File: config.mk
export PLATFORM = asap7
export DESIGN_NAME = as_fetch_pf
export DESIGN_NICKNAME = d
export VERILOG_FILES = /design/src/rtl/as_pack.sv /design/src/rtl/as_adder.sv /design/src/rtl/as_sync_fifo.sv /design/src/rtl/as_fetch_pf.sv
export SDC_FILE = /design/constraint.sdc
export NUM_CORES = 1
export LEC_CHECK = 0
export ABC_CLOCK_PERIOD_IN_PS = 725
export BUFFER_PORTS_ARGS = -buffer_cell BUFx4_ASAP7_75t_R
export CORE_ASPECT_RATIO = 1.75
export CORE_MARGIN = 2
export CORE_UTILIZATION = 45
export CORNER = TC
export CTS_BUF_LIST = BUFx16f_ASAP7_75t_R
export CTS_CLUSTER_DIAMETER = 25
export DETAILED_ROUTE_END_ITERATION = 10
export PLACE_DENSITY = 0.7
export SYNTH_ARGS = -nofsm -noshare
export SYNTH_HDL_FRONTEND = slang
export SYNTH_SLANG_ARGS = --single-unit
File: constraint.sdc
# times in ps, capacitances in fF
create_clock -name clk_i -period 725 [get_ports clk_i]
set_input_delay 145 -clock clk_i [delete_from_list [all_inputs] [get_ports clk_i]]
set_output_delay 145 -clock clk_i [all_outputs]
set_load 5 [all_outputs]
File: src/rtl/as_pack.sv
// Shared pipeline constants and types for the RV64I front end.
//   iaddr_width   : PC / instruction-memory address width
//   INSTR_W       : instruction word width
//   fetch_entry_t : one buffered fetch result {pc, pc+4, instr}
package as_pack;

    localparam int unsigned iaddr_width = 64;
    localparam int unsigned INSTR_W     = 32;

    typedef struct packed {
        logic [iaddr_width-1:0] pc;
        logic [iaddr_width-1:0] pc_4;
        logic [INSTR_W-1:0]     instr;
    } fetch_entry_t;

endpackage

File: src/rtl/as_adder.sv
// Plain modulo-2^WIDTH adder used for PC arithmetic.
//   a_i, b_i : operands
//   sum_o    : a_i + b_i, carry out discarded
module as_adder #(
    parameter int unsigned WIDTH = 64
) (
    input  logic [WIDTH-1:0] a_i,
    input  logic [WIDTH-1:0] b_i,
    output logic [WIDTH-1:0] sum_o
);

    assign sum_o = a_i + b_i;

endmodule

File: src/rtl/as_sync_fifo.sv
// Synchronous FIFO with flush and occupancy count.
//   clk_i       : clock
//   flush_i     : synchronous clear of pointers and count (storage kept)
//   push_i      : write push_data_i (accepted when not full, or when popping)
//   push_data_i : entry to write
//   pop_i       : advance head (ignored when empty)
//   head_o      : current head entry, stale when empty
//   count_o     : occupancy 0..DEPTH
//   empty_o     : no valid entries
module as_sync_fifo #(
    parameter type         entry_t = logic [7:0],
    parameter int unsigned DEPTH   = 4
) (
    input  logic                   clk_i,
    input  logic                   flush_i,
    input  logic                   push_i,
    input  entry_t                 push_data_i,
    input  logic                   pop_i,
    output entry_t                 head_o,
    output logic [$clog2(DEPTH):0] count_o,
    output logic                   empty_o
);

    localparam int unsigned AW = $clog2(DEPTH);

    entry_t          mem [DEPTH];
    logic [AW-1:0]   wr_ptr;
    logic [AW-1:0]   rd_ptr;
    logic [AW:0]     count;
    logic            full;
    logic            do_push;
    logic            do_pop;

    assign empty_o = (count == '0);
    assign full    = (count == (AW+1)'(DEPTH));
    assign do_pop  = pop_i & !empty_o;
    // A pop frees the slot in the same cycle, so push at full is fine then.
    assign do_push = push_i & (!full | do_pop);

    always_ff @(posedge clk_i) begin
        if (flush_i) begin
            wr_ptr <= '0;
            rd_ptr <= '0;
            count  <= '0;
        end else begin
            if (do_push) wr_ptr <= wr_ptr + AW'(1);
            if (do_pop)  rd_ptr <= rd_ptr + AW'(1);
            case ({do_push, do_pop})
                2'b10:   count <= count + (AW+1)'(1);
                2'b01:   count <= count - (AW+1)'(1);
                default: count <= count;
            endcase
        end
    end

    always_ff @(posedge clk_i) begin
        if (do_push && !flush_i) mem[wr_ptr] <= push_data_i;
    end

    assign head_o  = mem[rd_ptr];
    assign count_o = count;

endmodule

File: src/rtl/as_fetch_pf.sv
// Prefetching fetch stage: issues sequential requests to a 1-cycle-latency
// instruction memory, buffers {pc, pc+4, instr} in a DEPTH-entry FIFO and
// hands them to decode over valid/ready. Redirects flush everything.
//   clk_i, rst_i         : clock, synchronous active-high reset
//   redirect_i/_pc_i     : taken branch / jalr and its target
//   imem_req_o/_addr_o   : memory request and address (fetch PC)
//   imem_rdata_i         : data for last cycle's request
//   out_valid_o/ready_i  : decode handshake
//   out_pc_o/_pc_4_o     : head PC and return address
//   out_instr_o          : head instruction
//   count_o              : FIFO occupancy
module as_fetch_pf #(
    parameter int unsigned         IADDR_W  = as_pack::iaddr_width,
    parameter int unsigned         INSTR_W  = as_pack::INSTR_W,
    parameter int unsigned         DEPTH    = 4,
    parameter logic [IADDR_W-1:0]  RESET_PC = '0
) (
    input  logic                     clk_i,
    input  logic                     rst_i,
    input  logic                     redirect_i,
    input  logic [IADDR_W-1:0]       redirect_pc_i,
    output logic                     imem_req_o,
    output logic [IADDR_W-1:0]       imem_addr_o,
    input  logic [INSTR_W-1:0]       imem_rdata_i,
    output logic                     out_valid_o,
    input  logic                     out_ready_i,
    output logic [IADDR_W-1:0]       out_pc_o,
    output logic [IADDR_W-1:0]       out_pc_4_o,
    output logic [INSTR_W-1:0]       out_instr_o,
    output logic [$clog2(DEPTH):0]   count_o
);

    import as_pack::*;

    localparam int unsigned CW = $clog2(DEPTH) + 1;
    localparam int unsigned OW = CW + 1;

    logic [IADDR_W-1:0] fetch_pc;
    logic [IADDR_W-1:0] fetch_pc_4;
    logic [IADDR_W-1:0] req_pc;
    logic [IADDR_W-1:0] req_pc_4;
    logic               inflight;
    logic               flush;
    logic               pop;
    logic               push;
    logic               issue;
    logic [CW-1:0]      count;
    logic [OW-1:0]      occ;
    logic               fifo_empty;
    fetch_entry_t       push_entry;
    fetch_entry_t       head;

    // Reset acts as a redirect to RESET_PC for as long as it is held.
    assign flush = rst_i | redirect_i;
    assign pop   = out_valid_o & out_ready_i;

    // Slots committed = buffered + in flight, minus what decode takes now.
    // The ready->req combinational path lets DEPTH=2 sustain full rate.
    always_comb begin
        occ = OW'(count) + OW'(inflight) - OW'(pop);
    end

    assign issue       = !flush & (occ < OW'(DEPTH));
    assign imem_req_o  = issue;
    assign imem_addr_o = fetch_pc;

    as_adder #(.WIDTH(IADDR_W)) u_fetch_inc (
        .a_i   (fetch_pc),
        .b_i   (IADDR_W'(4)),
        .sum_o (fetch_pc_4)
    );

    as_adder #(.WIDTH(IADDR_W)) u_ret_inc (
        .a_i   (req_pc),
        .b_i   (IADDR_W'(4)),
        .sum_o (req_pc_4)
    );

    always_ff @(posedge clk_i) begin
        if (rst_i) begin
            fetch_pc <= RESET_PC;
            inflight <= 1'b0;
        end else if (redirect_i) begin
            fetch_pc <= redirect_pc_i;
            inflight <= 1'b0;
        end else begin
            inflight <= issue;
            if (issue) begin
                req_pc   <= fetch_pc;
                fetch_pc <= fetch_pc_4;
            end
        end
    end

    // The response landing in a flush cycle belongs to the dead stream.
    assign push = inflight & !flush;

    always_comb begin
        push_entry       = '0;
        push_entry.pc    = req_pc;
        push_entry.pc_4  = req_pc_4;
        push_entry.instr = imem_rdata_i;
    end

    as_sync_fifo #(
        .entry_t (fetch_entry_t),
        .DEPTH   (DEPTH)
    ) u_fifo (
        .clk_i       (clk_i),
        .flush_i     (flush),
        .push_i      (push),
        .push_data_i (push_entry),
        .pop_i       (pop),
        .head_o      (head),
        .count_o     (count),
        .empty_o     (fifo_empty)
    );

    assign out_valid_o = !fifo_empty;
    assign out_pc_o    = head.pc;
    assign out_pc_4_o  = head.pc_4;
    assign out_instr_o = head.instr;
    assign count_o     = count;

endmodule

# Word-level counts from Yosys, hierarchy flattened
# Memories as Yosys holds them, arrays and structs flattened. A register that Yosys moved wholly into a read port is not among the register bits.
# Index checks and enable logic that the tools add are counted.
# W data, S select, Z words.
[word_totals]
out_inout_bits = 229
in_bits = 100
mem_count = 1
word_cells = 44
ramBits = 640
regBits = 136
[op_classes]
n_addsub = 8
bitwise = 9
n_mux = 7
n_eq_ne = 3
n_reduce_logical = 9
order_cmp = 1
[mem_list]
columns = ["name", "words", "word_bits", "read_ports", "rd_clocked_by_memory_dff", "write_ports", "line_no", "rtl"]
rows = [
  ["u_fifo.mem", 4, 160, 1, 1, 1, "as_sync_fifo.sv:26", "entry_t mem [DEPTH];"],
]
[op_table]
columns = ["cell", "count"]
rows = [
  ["$add A64 B3 Y64 const B", 2],
  ["$mux W64", 2],
  ["$pmux W3 S2", 1],
  ["$and A1 B1 Y1", 5],
  ["$add A2 B1 Y2 const B", 2],
  ["$add A3 B1 Y4", 1],
  ["$lt A4 B3 Y1 const B", 1],
  ["$mux W2", 2],
  ["$reduce_bool A2 Y1", 2],
  ["$sub A4 B1 Y4", 1],
  ["$add A3 B1 Y3 const B", 1],
  ["$eq A3 B3 Y1 const B", 1],
  ["$logic_not A1 Y1", 3],
  ["$logic_not A3 Y1", 1],
  ["$reduce_and A3 Y1", 1],
  ["$sub A3 B1 Y3 const B", 1],
  ["$eq A2 B1 Y1 const B", 1],
  ["$eq A2 B2 Y1 const B", 1],
  ["$mux W1", 2],
  ["$not A1 Y1", 2],
  ["$or A1 B1 Y1", 2],
  ["$reduce_or A2 Y1", 1],
  ["$logic_and A1 B1 Y1", 1],
]

# Longest topological paths before layout
# Gate-level depths: netlist of run 1.
[logic_depth]
depth_word = 9
ltp_mapped = 11
ltp_nobuf = 8

# By module
# Synthesis of run 1 repeated with hierarchy kept, for this count alone.
[hier_totals]
hier_cells = 5672
area_unflattened_um2 = 688.963
[modules_own_cells]
columns = ["mod", "n_inst", "area_per_inst_um2", "seq_area_each_um2", "cells_each"]
rows = [
  ["as_sync_fifo", 1, 430.023, 189.248, 3403],
  ["as_adder", 2, 82.698, 0.000, 737],
  ["as_fetch_pf", 1, 93.545, 37.616, 795],
]

# Worst setup path before layout of run 1
# No wires, ideal clock.
[synth_path]
kind = "input to output"
from = "input redirect_i"
to = "output imem_req_o"
path_slack_ps = 195.9
t_arrival_ps = 384.1
stages = 9
n_path_buf = 5
required_ps = 580.0
cell_sequence = "BUFx2 NOR2x1 AND3x1 NAND2x1 INVx1 BUFx3 BUFx2 BUFx2 BUFx3"
[synth_between]
elab_chain_cells = 3
[synth_rtl]
columns = ["element", "line_no", "rtl"]
rows = [
  ["start: declaration", "as_fetch_pf.sv:20", "input logic redirect_i,"],
  ["$or A1 B1 Y1", "as_fetch_pf.sv:54", "assign flush = rst_i | redirect_i;"],
  ["$logic_not A1 Y1", "as_fetch_pf.sv:63", "assign issue = !flush & (occ < OW'(DEPTH));"],
  ["$and A1 B1 Y1", "as_fetch_pf.sv:63", ""],
  ["end: declaration", "as_fetch_pf.sv:22", "output logic imem_req_o,"],
]
# Every way passes these cells.

==> results of run 1 <==
## final cells by class
type / count / share of cell area
repair buffers: 389 / 0.0711
multi-input cells: 2754 / 0.458
inverters: 417 / 0.0318
clock inverters: 24 / 0.00372
flip-flops and latches: 770 / 0.390
clock buffers: 43 / 0.0239
well taps: 421 / 0.0213
## cells by family after synthesis
| logic type | Yosys count |
|---|---|
| flip-flops | 770 |
| buffers and inverters | 786 |
| AND/OR/NAND/NOR | 1337 |
| XOR/XNOR | 38 |
| AO/OA/AOI/OAI | 1379 |
## sequential cells by signal, summed over array words and instances, names as in the netlist, named ones only
| signal | flops |
|---|---|
| imem_addr_o | 64 |
| u_fifo.count_o | 3 |
| u_fifo.wr_ptr | 2 |
| req_pc | 64 |
| inflight | 1 |
| u_fifo.mem | 632 |
| u_fifo.rd_ptr | 2 |
## cell usage in the layout, fill, tap and decap left out, types with 80 or more instances in the layout
cell	instances
AND2x2	216
NAND2x1	399
BUFx4	328
OR3x1	80
AO21x1	668
AND3x1	84
OA21x2	280
AOI21x1	142
OA211x2	166
DFFHQNx1	767
NOR2x1	415
INVx1	418
## per-layer routing
metal,GRT usage,wire [um],vias up
M3,0.189,5770,1753
M4,0.0339,1290,180
M7,0,0,-
M1,-,-,14314
M2,0.219,4770,19793
M6,0,0,0
M5,0.0138,220,0
## worst min-delay path by stage
stage,start,depth (start not counted),slack (ps),end
after floorplan,u_fifo.mem[2][129],1,53,u_fifo.mem[2][129]
after global routing,u_fifo.mem[2][138],1,55,u_fifo.mem[2][138]
after CTS,u_fifo.mem[2][118],1,55,u_fifo.mem[2][118]
after detailed placement,u_fifo.mem[2][118],1,55,u_fifo.mem[2][118]
final,u_fifo.mem[2][102],1,54,u_fifo.mem[2][102]
after global placement,u_fifo.mem[2][129],1,54,u_fifo.mem[2][129]
## through the flow
step	hold slack (ps)	instances	utilization	setup WS, ps	area [um2]
after floorplan	53.4	4310	-	196	535
after global placement	54.4	4751	0.476	200	560
after detailed placement	54.9	4751	0.476	204	560
after CTS	54.8	4818	0.489	114	576
after global routing	55.2	4818	0.489	99.1	576
final	54.3	4818	0.489	119	576
## worst max-delay path, cell delays in order (launching register included)
cell and delay (ps):
DFFHQNx3 158, BUFx3 75, NAND2x1 14, OA211x2 38, AO21x1 29, BUFx4 35
## where the power goes
| group | internal [mW] | switching (mW) |
|---|---|---|
| clock network | 0.421 | 0.444 |
| registers | 1.42 | 0.0973 |
| logic | 0.348 | 0.348 |
| total | 2.19 | 0.890 |
==> flow_metrics.env, run 1 <==
export IMPL_outcome="completed"
export IMPL_synth_nets=4410
export IMPL_synth_distinct_cells=40
export IMPL_slew_headroom=0.143
export IMPL_start_util=0.454
export IMPL_yosys_top_cells_area="DFFHQNx1 42%, AO21x1 11%, NOR2x1 6.8%"
export IMPL_synth_avg_cell_area_um2=0.124
export IMPL_synth_adder_area_share=0
export IMPL_finClkSkew_ps=11.3
export IMPL_hold_buffers=0
export IMPL_grt_overflow=0
export IMPL_max_freq_ghz=1.65
export IMPL_clkSinkCount=770
export IMPL_drive_above_1_share=0.280
export IMPL_antenna_cells=0
export IMPL_grt_max_degree=135
export IMPL_power_mw=3.08
export IMPL_cp_max_fo=61
export IMPL_avgRoutedWirePerCell_um=2.50
export IMPL_max_cap_viol_count=0
export IMPL_period_share=0.836
export IMPL_ys_async_sr_fraction=0
export IMPL_fp_dieW_um=30.1
export IMPL_drtPass1Iterations=4
export IMPL_yosys_top_cells_count="770 x DFFHQNx1, 668 x AO21x1, 417 x INVx1"
export IMPL_core_mm2=0.00118
export IMPL_drc=0
export IMPL_synth_compound_area_frac=0.259
export IMPL_setup_viol=0
export IMPL_maxSlewViolCount=0
export IMPL_rows=168
export IMPL_cts_setup_buffers=0
export IMPL_netlist_instances=4310
export IMPL_globalplace_congestion=0.553
export IMPL_regArea_um2=225
export IMPL_synth_comb_area_leader="compound AO/OA/AOI/OAI gates"
export IMPL_grt_pass1_vias=32581
export IMPL_reg2reg_slack_ps=243
export IMPL_numCtsBuffers=39
export IMPL_die_y_um=49.6
export IMPL_dr_total_vias=36040
export IMPL_clkSlewWorstSetupHoldPaths_ps=19
export IMPL_synth_top_cell_area_share=0.420
export IMPL_netlist_area_um2=535
export IMPL_h_tree_depth=2
export IMPL_dieArea_mm2=0.00149
export IMPL_p_leak_nw=558
export IMPL_period_minus_slack_ps=606
export IMPL_routed_wl_mm=12.1
export IMPL_cts_root_buf="BUFx16f"
export IMPL_rsz0062_at_grt="false"
export IMPL_critPathKind="reg2out"
export IMPL_hp_class="reg2reg"
export IMPL_drt_iter0_drc=861
export IMPL_required_ps=580
export IMPL_num_fill_cells=6144
export IMPL_dp_hpwl_mm=8.09
export IMPL_hold_viol=0
export IMPL_multi_input_area_um2=264
export IMPL_synth_flop_cell="DFFHQNx1"
export IMPL_cts_tree="done"
export IMPL_r2r_cells=6
export IMPL_cts_resized=0
export IMPL_area_delta_synth_final_pct=7.71
export IMPL_timing_rr_end="u_fifo.mem[0][83]"
export IMPL_reg2reg_from="req_pc[2]"
export IMPL_ios=329
export IMPL_numPortBuffers=328
export IMPL_via_per_inst=7.48
export IMPL_critPathCaptureType="output pin"
export IMPL_powerDensity_mw_per_mm2=5340
export IMPL_worst_ep_arrival_time_ps=461
export IMPL_yosys_area_share_simple=0.223
export IMPL_synth_largest_area_cell="DFFHQNx1"
export IMPL_cp_endpoint="out_pc_4_o[1]"
export IMPL_antenna_left=0
export IMPL_finalSetupTns_ps=0
export IMPL_clockBufferDepth=3
export IMPL_vdd_ir_drop_worst_uv=2500
export IMPL_synth_warnings=1
export IMPL_nets=4471
export IMPL_synth_xor_area_share=0.0114
export IMPL_synth_seq_area_share=0.420
export IMPL_worst_pin_slew_ps=274
export IMPL_grt_use_total=0.0937
export IMPL_yosysMostFrequentCell="DFFHQNx1"
export IMPL_insertion_delay_ps=86
export IMPL_crit_path_start_kind="flop"
export IMPL_ys_ff_latch=770
export IMPL_grt_pass1_wl_mm=18.2
No activity file was read; power rests on OpenSTA's default activity.
==> run 2, diff against run 1 <==
--- a/config.mk
+++ b/config.mk
@@ -5,7 +5,7 @@
 export SDC_FILE = /design/constraint.sdc
 export NUM_CORES = 1
 export LEC_CHECK = 0
-export ABC_CLOCK_PERIOD_IN_PS = 725
+export ABC_CLOCK_PERIOD_IN_PS = 600
 export BUFFER_PORTS_ARGS = -buffer_cell BUFx4_ASAP7_75t_R
 export CORE_ASPECT_RATIO = 1.75
 export CORE_MARGIN = 2
==> constraint.sdc (replaced) <==
# times in ps, capacitances in fF
create_clock -name clk_i -period 600 [get_ports clk_i]
set_input_delay 120 -clock clk_i [delete_from_list [all_inputs] [get_ports clk_i]]
set_output_delay 120 -clock clk_i [all_outputs]
set_load 5 [all_outputs]
==> flow_metrics.env, run 2 (synthesis results as in run 1) <==
export IMPL_outcome="finished, violations left"
export IMPL_violations="max-slew violations"
export IMPL_core_mm2=0.00118
export IMPL_slowest_delay_ps=139
export IMPL_cp_max_fo=51
export IMPL_numCtsBuffers=39
export IMPL_ios=329
export IMPL_maxSlewViolCount=53
export IMPL_cp_num_buf_inv=2
export IMPL_critical_path_cell_chain="BUFx6f > OA211x2 > AO21x1 > BUFx4"
export IMPL_powerDensity_mw_per_mm2=6480
export IMPL_hold_viol=0
export IMPL_crit_family="flip-flops"
export IMPL_dp_hpwl_mm=8.12
export IMPL_grt_use_total=0.0944
export IMPL_die_y_um=49.6
export IMPL_final_util=0.491
export IMPL_period_share=0.930
export IMPL_clkSlewWorstSetupHoldPaths_ps=18
export IMPL_p_leak_nw=563
export IMPL_routed_wl_mm=12.2
export IMPL_max_cap_viol_count=0
export IMPL_slew_headroom=-0.214
export IMPL_finalSetupTns_ps=0
export IMPL_required_ps=480
export IMPL_cts_root_buf="BUFx16f"
export IMPL_grt_pass1_wl_mm=18.3
export IMPL_cts_resized=0
export IMPL_rows=168
export IMPL_power_mw=3.74
export IMPL_final_cell_mix="767 x DFFHQNx1, 668 x AO21x1, 419 x INVx1"
export IMPL_crit_path_start_kind="flop"
export IMPL_dieArea_mm2=0.00149
export IMPL_start_util=0.454
export IMPL_antenna_left=0
export IMPL_final_common_cell="DFFHQNx1"
export IMPL_grt_overflow=0
export IMPL_drive_above_1_share=0.280
export IMPL_worst_pin_slew_ps=388
export IMPL_finClkSkew_ps=11.5
export IMPL_hold_buffers=0
export IMPL_area_delta_synth_final_pct=8.06
export IMPL_antenna_cells=0
export IMPL_vdd_ir_drop_worst_uv=3110
export IMPL_worst_ep_arrival_time_ps=438
export IMPL_max_freq_ghz=1.79
export IMPL_avgRoutedWirePerCell_um=2.52
export IMPL_insertion_delay_ps=84
export IMPL_setup_viol=0
export IMPL_pre_cts_slack_ps=104
export IMPL_h_tree_depth=2
export IMPL_critPathKind="reg2out"
export IMPL_globalplace_congestion=0.552
export IMPL_drtPass1Iterations=4
export IMPL_grt_pass1_vias=32635
export IMPL_numPortBuffers=328
export IMPL_critPathCaptureType="output pin"
export IMPL_dr_total_vias=36015
export IMPL_clkSinkCount=770
export IMPL_num_fill_cells=5983
export IMPL_largest_register_ffs=632
export IMPL_cts_setup_buffers=0
export IMPL_rsz0062_at_grt="false"
export IMPL_nets=4476
export IMPL_grt_max_degree=159
export IMPL_fp_dieW_um=30.1
export IMPL_drt_iter0_drc=851
export IMPL_setup_ws_ps=42.2
export IMPL_via_per_inst=7.47
export IMPL_cts_tree="done"
export IMPL_cpMaxStageDelayCell="DFFHQNx3"
export IMPL_clockBufferDepth=3
export IMPL_drc=0
export IMPL_hp_class="reg2reg"
export IMPL_largest_register="u_fifo.mem"
export IMPL_period_minus_slack_ps=558
==> run 2: cell count changes in the layout (fill, tap and decap cells not counted), sizes merged <==
cell | previous run | this run
BUF | 432 | 439
CKINVDC | 2 | 3
INV | 439 | 436
==> run 2: report_power, final <==
group | total [mW] | leakage [nW] | switching, mW | internal (mW)
combinational | 0.844 | 368 | 0.422 | 0.421
sequential | 1.83 | 170 | 0.116 | 1.71
clock | 1.07 | 24.7 | 0.539 | 0.531
total | 3.74 | 563 | 1.08 | 2.67
==> run 2: area by class of cell <==
cell class / count / area (um2) / share of cell area
clock buffer: 45 / 14.4 / 0.0250
clock inverter: 22 / 2.22 / 0.00383
inverter: 417 / 18.3 / 0.0317
multi-input combinational: 2754 / 264 / 0.457
sequential: 770 / 225 / 0.389
tap: 421 / 12.3 / 0.0212
timing repair buffer: 394 / 42.2 / 0.0729
==> run 2: final timing paths <==
path / startpoint / end / slack (ps) / depth (start not counted)
max: flop / out_instr_o[24] / 42 / 4
min: u_fifo.mem[2][35] / u_fifo.mem[2][35] / 54 / 1
max reg2reg: req_pc[2] / u_fifo.mem[3][88] / 140 / 6
min reg2reg: u_fifo.mem[2][35] / u_fifo.mem[2][35] / 54 / 1
==> run 2: metrics by stage <==
| step | hold WS [ps] | cells | cell area, um2 |
|---|---|---|---|
| after floorplan | 53.4 | 4310 | 535 |
| after global placement | 54.4 | 4756 | 561 |
| after detailed placement | 54.9 | 4756 | 561 |
| after CTS | 51.5 | 4823 | 578 |
| after global routing | 55.4 | 4823 | 578 |
| final | 54.4 | 4823 | 578 |
==> run 2: layer usage <==
| layer | global-route usage | routed length, um | vias to the layer above |
|---|---|---|---|
| M7 | 0 | 0 | - |
| M6 | 0 | 0 | 0 |
| M5 | 0.0135 | 207 | 0 |
| M4 | 0.0337 | 1310 | 151 |
| M3 | 0.193 | 5870 | 1760 |
| M2 | 0.218 | 4780 | 19780 |
| M1 | - | - | 14324 |
